==> config.mk <==
export PLATFORM = asap7
export DESIGN_NAME = datapath
export DESIGN_NICKNAME = d
export VERILOG_FILES = /design/src/rtl/datapath.sv
export SDC_FILE = /design/constraint.sdc
export NUM_CORES = 1
export LEC_CHECK = 0
export BUFFER_PORTS_ARGS = -buffer_cell BUFx2_ASAP7_75t_R
export CAP_MARGIN = 0
export CORE_MARGIN = 3
export CORE_UTILIZATION = 25
export CORNER = TC
export DETAILED_ROUTE_END_ITERATION = 7
export SYNTH_ARGS = -nofsm -noshare
export SYNTH_HDL_FRONTEND = slang
export SYNTH_SLANG_ARGS = --single-unit
==> constraint.sdc <==
# times in ps, capacitances in fF
create_clock -name clk -period 660 [get_ports clk]
set_clock_uncertainty 5 [all_clocks]
set_input_delay 132 -clock clk [delete_from_list [all_inputs] [get_ports clk]]
set_output_delay 132 -clock clk [all_outputs]
set_load 3 [all_outputs]
==> src/rtl/datapath.sv <==
// SAP-class 8-bit datapath: bus, A/B, ALU, flags, PC, MAR, 16x8 RAM, IR and output register.
// Define DATAPATH_BUS_CHECK_EN to build the sticky multi-driver bus_conflict detector.
module datapath (
    input  logic        clk,
    input  logic        rst,
    input  logic [15:0] ctrl_data,
    output logic [3:0]  instruction,
    output logic [7:0]  out_value,
    output logic        out_valid,
    output logic        halted,
    output logic        flag_c,
    output logic        flag_z,
    input  logic        prog_we,
    input  logic [3:0]  prog_addr,
    input  logic [7:0]  prog_data,
    output logic        bus_conflict
);

    logic hlt, mi, ri, ro, io, ii, ai, ao;
    logic eo, su, bi, oi, ce, co, jmp, fi;

    assign hlt = ctrl_data[15];
    assign mi  = ctrl_data[14];
    assign ri  = ctrl_data[13];
    assign ro  = ctrl_data[12];
    assign io  = ctrl_data[11];
    assign ii  = ctrl_data[10];
    assign ai  = ctrl_data[9];
    assign ao  = ctrl_data[8];
    assign eo  = ctrl_data[7];
    assign su  = ctrl_data[6];
    assign bi  = ctrl_data[5];
    assign oi  = ctrl_data[4];
    assign ce  = ctrl_data[3];
    assign co  = ctrl_data[2];
    assign jmp = ctrl_data[1];
    assign fi  = ctrl_data[0];

    logic [7:0] a_q, a_d;
    logic [7:0] b_q, b_d;
    logic [7:0] ir_q, ir_d;
    logic [3:0] mar_q, mar_d;
    logic [3:0] pc_q, pc_d;
    logic [7:0] out_q, out_d;
    logic       ov_q, ov_d;
    logic       fc_q, fc_d;
    logic       fz_q, fz_d;
    logic       halted_q, halted_d;
    logic [7:0] ram_q [16];
    logic       ram_we;

    logic [7:0] bus;
    logic [8:0] alu_sum;
    logic [7:0] alu_r;
    logic       alu_c;

    always_comb begin
        bus = '0;
        if (ro)      bus = ram_q[mar_q];
        else if (io) bus = {4'h0, ir_q[3:0]};
        else if (ao) bus = a_q;
        else if (eo) bus = alu_r;
        else if (co) bus = {4'h0, pc_q};
    end

    // Subtract as A + ~B + 1 so carry-out reads as "no borrow".
    assign alu_sum = {1'b0, a_q} + {1'b0, (su ? ~b_q : b_q)} + {8'd0, su};
    assign alu_r   = alu_sum[7:0];
    assign alu_c   = alu_sum[8];

    always_comb begin
        a_d      = a_q;
        b_d      = b_q;
        ir_d     = ir_q;
        mar_d    = mar_q;
        pc_d     = pc_q;
        out_d    = out_q;
        ov_d     = 1'b0;
        fc_d     = fc_q;
        fz_d     = fz_q;
        halted_d = halted_q;
        ram_we   = 1'b0;
        if (!halted_q) begin
            if (mi) mar_d = bus[3:0];
            if (ri) ram_we = 1'b1;
            if (ii) ir_d = bus;
            if (ai) a_d = bus;
            if (bi) b_d = bus;
            if (oi) begin
                out_d = bus;
                ov_d  = 1'b1;
            end
            if (fi) begin
                fc_d = alu_c;
                fz_d = (alu_r == 8'd0);
            end
            if (jmp)     pc_d = bus[3:0];
            else if (ce) pc_d = pc_q + 4'd1;
            if (hlt) halted_d = 1'b1;
        end
    end

    always_ff @(posedge clk) begin
        if (rst) begin
            a_q      <= '0;
            b_q      <= '0;
            ir_q     <= '0;
            mar_q    <= '0;
            pc_q     <= '0;
            out_q    <= '0;
            ov_q     <= 1'b0;
            fc_q     <= 1'b0;
            fz_q     <= 1'b0;
            halted_q <= 1'b0;
        end else begin
            a_q      <= a_d;
            b_q      <= b_d;
            ir_q     <= ir_d;
            mar_q    <= mar_d;
            pc_q     <= pc_d;
            out_q    <= out_d;
            ov_q     <= ov_d;
            fc_q     <= fc_d;
            fz_q     <= fz_d;
            halted_q <= halted_d;
        end
    end

    // RAM is never cleared; the preload port only writes while reset is held.
    always_ff @(posedge clk) begin
        if (rst) begin
            if (prog_we) ram_q[prog_addr] <= prog_data;
        end else if (ram_we) begin
            ram_q[mar_q] <= bus;
        end
    end

`ifdef DATAPATH_BUS_CHECK_EN
    logic       bc_q, bc_d;
    logic [2:0] n_drv;

    always_comb begin
        n_drv = {2'b0, ro} + {2'b0, io} + {2'b0, ao} + {2'b0, eo} + {2'b0, co};
        bc_d  = bc_q;
        if (!halted_q && (n_drv >= 3'd2)) bc_d = 1'b1;
    end

    always_ff @(posedge clk) begin
        if (rst) bc_q <= 1'b0;
        else     bc_q <= bc_d;
    end

    assign bus_conflict = bc_q;
`else
    assign bus_conflict = 1'b0;
`endif

    assign instruction = ir_q[7:4];
    assign out_value   = out_q;
    assign out_valid   = ov_q;
    assign halted      = halted_q;
    assign flag_c      = fc_q;
    assign flag_z      = fz_q;

endmodule

==> flow_summary.ini, run 1 <==
[logic_synthesis]
ys_warn_count = 1
syn_nets = 1117
seq_area_frac_synth_pct = 37.9
ys.flop_type = DFFHQNx1
synth_cell_types = 42
async_flop_share_pct = 0
syn_area_sq_um = 135
netlist_instances = 1085
synth-seq-cells = 176
syn_area_per_cell_sq_um = 0.125

[setup_path]
required_ps = 727
arrival_ps = 608
r2r-end = ram_q[7][2]
crit_path_start_kind = flop
critPathKind = reg -> reg
critPathMaxFanout = 32
reg2reg_depth = 8
end_kind = flop
ff2ff_setup_slack_ps = 118

[sta]
finalCritPeriodShare_pct = 82.1
worst_slew_pin_slew_ps = 160
worst_hold_slack_ps = 53.1
fin_crit_ps = 542
fin_tns_setup_ps = 0
slew_headroom_pct = 50.0
hold_viol = 0
max_freq_ghz = 1.85
maxSlewViolCount = 0
setup_viol = 0
rsz0062_at_grt = false

[layout]
layout_commonest_cell = DFFHQNx1
finalNetCount = 1115
most-common-layout-cells = DFFHQNx1 (174), NAND2x1 (146), AO21x1 (125)
drive_gt1_share_pct = 34.8
antennaDiodeCount = 0
syn2layout_area_growth_pct = 7.15

[route]
postRouteAntennaNets = 0
drcViolationCount = 0
num_vias = 9323
finalWirelength_mm = 3.08
vias_per_cell = 7.38
drtPass1Iterations = 3
post_drt_wl_per_cell_um = 2.44
drtIter0Drc = 199

[floorplanning]
initial_utilization_pct = 25.4
die_x_um = 29.3
ioPinCount = 48
die-area_sq_um = 857
core_area_sq_um = 533
fp-row-count = 85
die_y_um = 29.3

[min_path]
hold_start = out_value[2]
min_to = out_value[2]
hold_depth = 1
hold_class = reg -> reg

[power_and_ir_drop]
p_per_area_mw_per_mm2 = 8740
p_leak_nw = 118
ir_worst_vdd_mv = 2.95

[global_routing]
grt_pass1_vias = 8353
grt.total_usage_pct = 4.28
grt-ovfl-total = 0
grt_pass1_wl_mm = 4.67
grt_max_degree = 41

[clock_network]
cts_tree = done
cts_sinks = 176
clock_latency_ps = 84
cts_hold_buf = 0
cts_buffer_depth = 2
htree_levels = 4
clk_pin_slew_ps = 15
cts_setup_buffers = 0
ctsRootBufferMaster = BUFx8
cts_resized = 0
numCtsBuffers = 17

[placement]
io_buffer_count = 46
hpwl_mm = 2.12
gp_congestion = 0.545

[job]
cap_violations = 0

[status]
status = completed
where the power goes:
part | total, mW | leakage [nW] | switching [mW] | internal, mW
sequential | 0.536 | 40.2 | 0.0590 | 0.477
combinational | 0.377 | 67.0 | 0.159 | 0.218
clock | 0.355 | 11.2 | 0.140 | 0.215
critical path, stage by stage (launching register included):
cell	delay, ps
DFFHQNx2	117
INVx1	97
OA211x2	75
OR3x1	29
OA211x2	38
OR3x1	37
NAND2x2	25
OAI21x1	47
OA21x2	45
synthesized netlist by cell type (4+ instances only):
master | count | area (sq um)
DFFHQNx1 | 176 | 51.3
AOI211x1 | 7 | 1.22
XNOR2x2 | 11 | 1.76
AO21x2 | 15 | 1.53
OR3x1 | 34 | 2.97
AND2x2 | 63 | 5.51
NAND2x1 | 146 | 12.8
OA211x2 | 108 | 12.6
OR2x2 | 6 | 0.525
OA21x2 | 69 | 7.04
AO22x1 | 4 | 0.525
BUFx4f | 4 | 0.467
INVx1 | 107 | 4.68
BUFx2 | 44 | 3.21
OAI21x1 | 10 | 1.17
AO32x1 | 5 | 0.583
BUFx3 | 16 | 1.40
AO21x1 | 125 | 10.9
NOR2x1 | 53 | 4.64
AND3x1 | 23 | 2.01
XOR2x2 | 9 | 1.44
BUFx6f | 7 | 1.02
AOI21x1 | 12 | 1.40
worst max-delay path by stage:
stage | from | to | slack [ps] | cells past startpoint
finish | flop | ram_q[7][2] | 118 | 8
global route | flop | ram_q[7][2] | 102 | 8
CTS | flop | ram_q[7][2] | 126 | 8
detailed placement | ctrl_data[6] | ram_q[13][6] | 89 | 12
global placement | ctrl_data[6] | ram_q[13][6] | 94 | 12
floorplan | ctrl_data[6] | ram_q[13][6] | 127 | 13
logic make-up (layout without fill, tap and decap cells):
kind of cell | count (synthesis) | in the layout | synth area share (%)
AND/OR/NAND/NOR | 332 | 332 | 21.7
flip-flops | 176 | 176 | 37.9
adder cells (fa/ha/maj) | 4 | 4 | 0.441
XOR/XNOR | 22 | 22 | 2.63
buffers and inverters | 184 | 193 | 8.67
AO/OA/AOI/OAI | 366 | 366 | 28.7
other | 1 | 1 | 0.0323
metal layers:
metal	GRT usage [%]	wire [um]
M2	10.0	1320
M3	8.51	1470
M4	1.40	246
M5	0.719	42
M6	0	0
M7	0	0
registers in the layout, indices dropped and copies added, names as in the netlist, named ones only:
| signal | count |
|---|---|
| mar_q | 4 |
| flag_c | 1 |
| out_valid | 1 |
| b_q | 8 |
| out_value | 8 |
| halted | 1 |
| pc_q | 4 |
| ram_q | 128 |
| ir_q | 8 |
| flag_z | 1 |
| a_q | 8 |
final cells by class:
| type | instances | area (sq um) |
|---|---|---|
| Tap cell | 170 | 4.96 |
| Tie cell | 1 | 0.0437 |
| Clock buffer | 22 | 6.47 |
| Clock inverter | 8 | 1.02 |
| Sequential cell | 176 | 51.4 |
| Multi-Input combinational cell | 724 | 72.4 |
| Inverter | 110 | 4.87 |
| Timing Repair Buffer | 53 | 4.08 |
| Fill cell | 2291 | 388 |
through the flow:
step	util [%]	power (mW)	area [sq um]	setup slack (ps)	std cells
3_3_place_gp	25.8	0.918	138	93.7	1234
6_report	27.2	1.27	145	118	1264
5_1_grt	27.2	1.31	145	102	1264
2_1_floorplan	-	0.890	135	127	1085
4_1_cts	27.2	1.27	145	126	1264
3_5_place_dp	25.8	0.920	138	88.9	1234
No activity file was read; power rests on OpenSTA's default activity.
==> run 2: changes to the inputs <==
- clock period: 660 -> 510 ps (I/O delays scaled with it)
==> flow_summary.ini, run 2 (synthesis results as in run 1) <==
[status]
status = completed

[job]
cap_violations = 0

[clock_network]
cts_buffer_depth = 2
cts_tree = done
cts_setup_buffers = 0
cts_resized = 0
clock_latency_ps = 81
cts_hold_buf = 0
numCtsBuffers = 17
cts_sinks = 176
ctsRootBufferMaster = BUFx8
clk_pin_slew_ps = 15
htree_levels = 4

[route]
postRouteAntennaNets = 0
finalWirelength_mm = 3.08
post_drt_wl_per_cell_um = 2.42
drtIter0Drc = 193
drcViolationCount = 0
wl_m4_um = 221
vias_per_cell = 7.43
wl_m2_mm = 1.33
num_vias = 9455
drtPass1Iterations = 6
m3_length_mm = 1.49

[setup_path]
critPathKind = reg -> reg
cpPeakStageDelay_ps = 78
required_ps = 577
critPathMaxFanout = 78
crit_path_start_kind = flop
cp_common_cell = OA211x2
arrival_ps = 551
critical_path.top_delay_family = compound AO/OA/AOI/OAI gates
end_kind = flop
critPathSlowestCell = OA211x2
worst-path-buf-inv = 2
path_cells = BUFx6f > OA211x2 > OR3x1 > AO21x1 > AO32x1 > AO21x2 > BUFx3 > AO221x1 > OA211x2

[sta]
fin_tns_setup_ps = 0
max_freq_ghz = 2.07
worst_hold_slack_ps = 41.6
finalCritPeriodShare_pct = 94.8
worst_slew_pin_slew_ps = 257
setup_slack_ps = 26.6
rsz0062_at_grt = false
slew_headroom_pct = 19.6
fin_crit_ps = 483
hold_viol = 0
maxSlewViolCount = 0
setup_viol = 0

[layout]
utilization_pct = 27.5
fin_cells = 1273
top_register = ram_q
most-common-layout-cells = DFFHQNx1 (174), NAND2x1 (146), AO21x1 (125)
finalNetCount = 1124
antennaDiodeCount = 0
fill_cells = 2290
stdcell_area_sq_um = 147
drive_gt1_share_pct = 35.4
layout_commonest_cell = DFFHQNx1
largest_reg_flops = 128
syn2layout_area_growth_pct = 8.26

[placement]
dp_slack_ps = 1.22
io_buffer_count = 46
place_inst = 1243
place_area_sq_um = 139
gp_congestion = 0.550
hpwl_mm = 2.15

[floorplanning]
die-area_sq_um = 857
initial_utilization_pct = 25.4
die_x_um = 29.3
ioPinCount = 48
core_area_sq_um = 533
die_y_um = 29.3
fp-row-count = 85

[global_routing]
grt.total_usage_pct = 4.20
grt_pass1_wl_mm = 4.58
grt_max_degree = 79
grt_pass1_vias = 8122
grt-ovfl-total = 0

[power_and_ir_drop]
power_mw = 1.66
p_per_area_mw_per_mm2 = 11300
p_leak_nw = 120
ir_worst_vdd_mv = 4.05

[min_path]
hold_class = in -> reg
## run 2: cell count changes in the layout (fill, tap and decap cells not counted), sizes merged
cell,change
BUF,+7
CKINVDC,+2
## run 2: layer usage
| layer | part of all wire, % | up-vias | GRT usage [%] |
|---|---|---|---|
| M1 | - | 3671 | - |
| M2 | 43 | 5310 | 9.88 |
| M6 | 0 | 0 | 0 |
| M4 | 7.2 | 33 | 1.26 |
| M3 | 48 | 441 | 8.43 |
| M7 | 0 | - | 0 |
| M5 | 1.1 | 0 | 0.687 |
## run 2: cell type report
type	count	area [sq um]	area share, %
clock buffer	20	6.39	4.35
inverter	110	4.87	3.32
tie	1	0.0437	0.0298
timing repair buffer	62	4.99	3.40
clock inverter	10	1.72	1.17
multi-input combinational	724	72.4	49.3
tap	170	4.96	3.38
sequential	176	51.4	35.0
## run 2: report_power, final
part	leakage, nW	switching, mW	total (mW)	internal [mW]
logic	68.3	0.210	0.496	0.286
registers	40.2	0.0729	0.690	0.617
clock network	11.5	0.189	0.471	0.282
## run 2: final timing paths
| check | from | to | cells after the start | slack (ps) |
|---|---|---|---|---|
| worst max-delay path | flop | pc_q[3] | 9 | 27 |
| worst min-delay path | ctrl_data[15] | halted | 2 | 42 |
| worst max register to register | flop | pc_q[3] | 9 | 27 |
| worst min register to register | out_value[2] | out_value[2] | 1 | 54 |
## run 2: worst reg2reg max path, stage by stage (launching register included)
cell and delay [ps]:
DFFHQNx2 63, BUFx6f 34, OA211x2 156, OR3x1 34
AO21x1 27, AO32x1 34, AO21x2 28, BUFx3 26
AO221x1 34, OA211x2 36
==> run 3: changes to the inputs <==
- CELL_PAD_IN_SITES_DETAIL_PLACEMENT: default -> 2
- CELL_PAD_IN_SITES_GLOBAL_PLACEMENT: default -> 2
- CORE_UTILIZATION: 25 -> 31
- PLACE_DENSITY_LB_ADDON: default -> 0.1
==> flow_summary.ini, run 3 (synthesis results as in run 1) <==
[status]
status = completed

[layout]
largest_reg_flops = 128
syn2layout_area_growth_pct = 7.03
most-common-layout-cells = DFFHQNx1 (174), NAND2x1 (146), AO21x1 (125)
seqCellArea_sq_um = 51.4
multi_input_area_sq_um = 72.4
fill_cells = 2418
drive_gt1_share_pct = 35.5
layout_commonest_cell = DFFHQNx1
antennaDiodeCount = 0
top_register = ram_q
stdcell_area_sq_um = 145
finalNetCount = 1125

[floorplanning]
fp-row-count = 76
die_y_um = 26.9
die-area_sq_um = 724
initial_utilization_pct = 31.7
ioPinCount = 48
core_area_sq_um = 428
die_x_um = 26.9

[sta]
worst_slew_pin_slew_ps = 206
hold_viol = 0
finalCritPeriodShare_pct = 89.6
fin_tns_setup_ps = 0
rsz0062_at_grt = false
setup_slack_ps = 52.9
maxSlewViolCount = 0
setup_viol = 0
worst_hold_slack_ps = 28.8
slew_headroom_pct = 35.6
fin_crit_ps = 457
max_freq_ghz = 2.19

[clock_network]
htree_levels = 4
cts_setup_buffers = 0
cts_hold_buf = 0
cts_buffer_depth = 2
cts_tree = done
clk_pin_slew_ps = 18
cts_sinks = 176
cts_resized = 0
ctsRootBufferMaster = BUFx4
clock_latency_ps = 95
numCtsBuffers = 17

[setup_path]
crit_path_start_kind = flop
end_kind = flop
reg2reg_depth = 9
required_ps = 589
arrival_ps = 536
critPathKind = reg -> reg
critPathMaxFanout = 78

[route]
vias_per_cell = 7.40
drtIter0Drc = 168
postRouteAntennaNets = 0
post_drt_wl_per_cell_um = 2.92
drcViolationCount = 0
finalWirelength_mm = 3.67
drtPass1Iterations = 3
num_vias = 9314

[placement]
hpwl_mm = 2.56
gp_congestion = 0.548
dp_slack_ps = 6.41
place_area_sq_um = 138
io_buffer_count = 46

[global_routing]
grt_max_degree = 79
grt_pass1_vias = 8687
grt.total_usage_pct = 6.11
grt_pass1_wl_mm = 5.38
m4_usage_pct = 1.93
grt_util_m2_pct = 13.8
grt-ovfl-total = 0
busiest_layer = M2
grtUsagem3_pct = 12.6

[power_and_ir_drop]
p_leak_nw = 117
power_mw = 1.58
p_per_area_mw_per_mm2 = 10900
ir_worst_vdd_mv = 2.51

[job]
cap_violations = 0

[min_path]
hold_class = in -> reg
hold_depth = 2
run 3: cell count changes in the layout (fill, tap and decap cells not counted), sizes merged:
cell,previous run,this run
CKINVDC,3,4
BUF,82,86
INV,117,115
run 3: worst max-delay path: stages, from the launching register on:
cell and delay (ps):
DFFHQNx2 63, BUFx10 35, OA211x2 72, OR3x1 31, AO21x1 27, AO32x1 31
AO21x2 27, BUFx3 26, AO221x1 32, OA211x2 35
run 3: final cells by class:
class,instances,area share (%)
clock inverters,9,1.21
inverters,110,3.36
tie cells,1,0.0302
repair buffers,63,3.50
well taps,152,3.06
multi-input cells,724,49.9
clock buffers,23,3.53
flip-flops and latches,176,35.4
run 3: path summary, 6_finish.rpt:
kind | endpoint | slack [ps] | from
min | halted | 29 | ctrl_data[15]
max reg2reg | pc_q[3] | 53 | flop
max | pc_q[3] | 53 | flop
min reg2reg | out_value[2] | 54 | out_value[2]
run 3: per-layer routing:
metal  up-vias  wire length [um]  share of wire (%)
M7           -                 0                  0
M6           0                 0                  0
M5           0                59                1.6
M4          46               152                4.1
M3         219              1830                 50
M2        5375              1630                 44
M1        3674                 -                  -
run 3: report_power, final:
group	switching [mW]	internal [mW]
sequential	0.0723	0.614
combinational	0.214	0.286
clock	0.176	0.222
run 3: per-stage QoR:
| stage | instances | util, % |
|---|---|---|
| final | 1258 | 33.9 |
| after detailed placement | 1226 | 32.3 |
| after global routing | 1258 | 33.9 |
| after global placement | 1226 | 32.3 |
| after CTS | 1258 | 33.9 |
| after floorplan | 1085 | - |
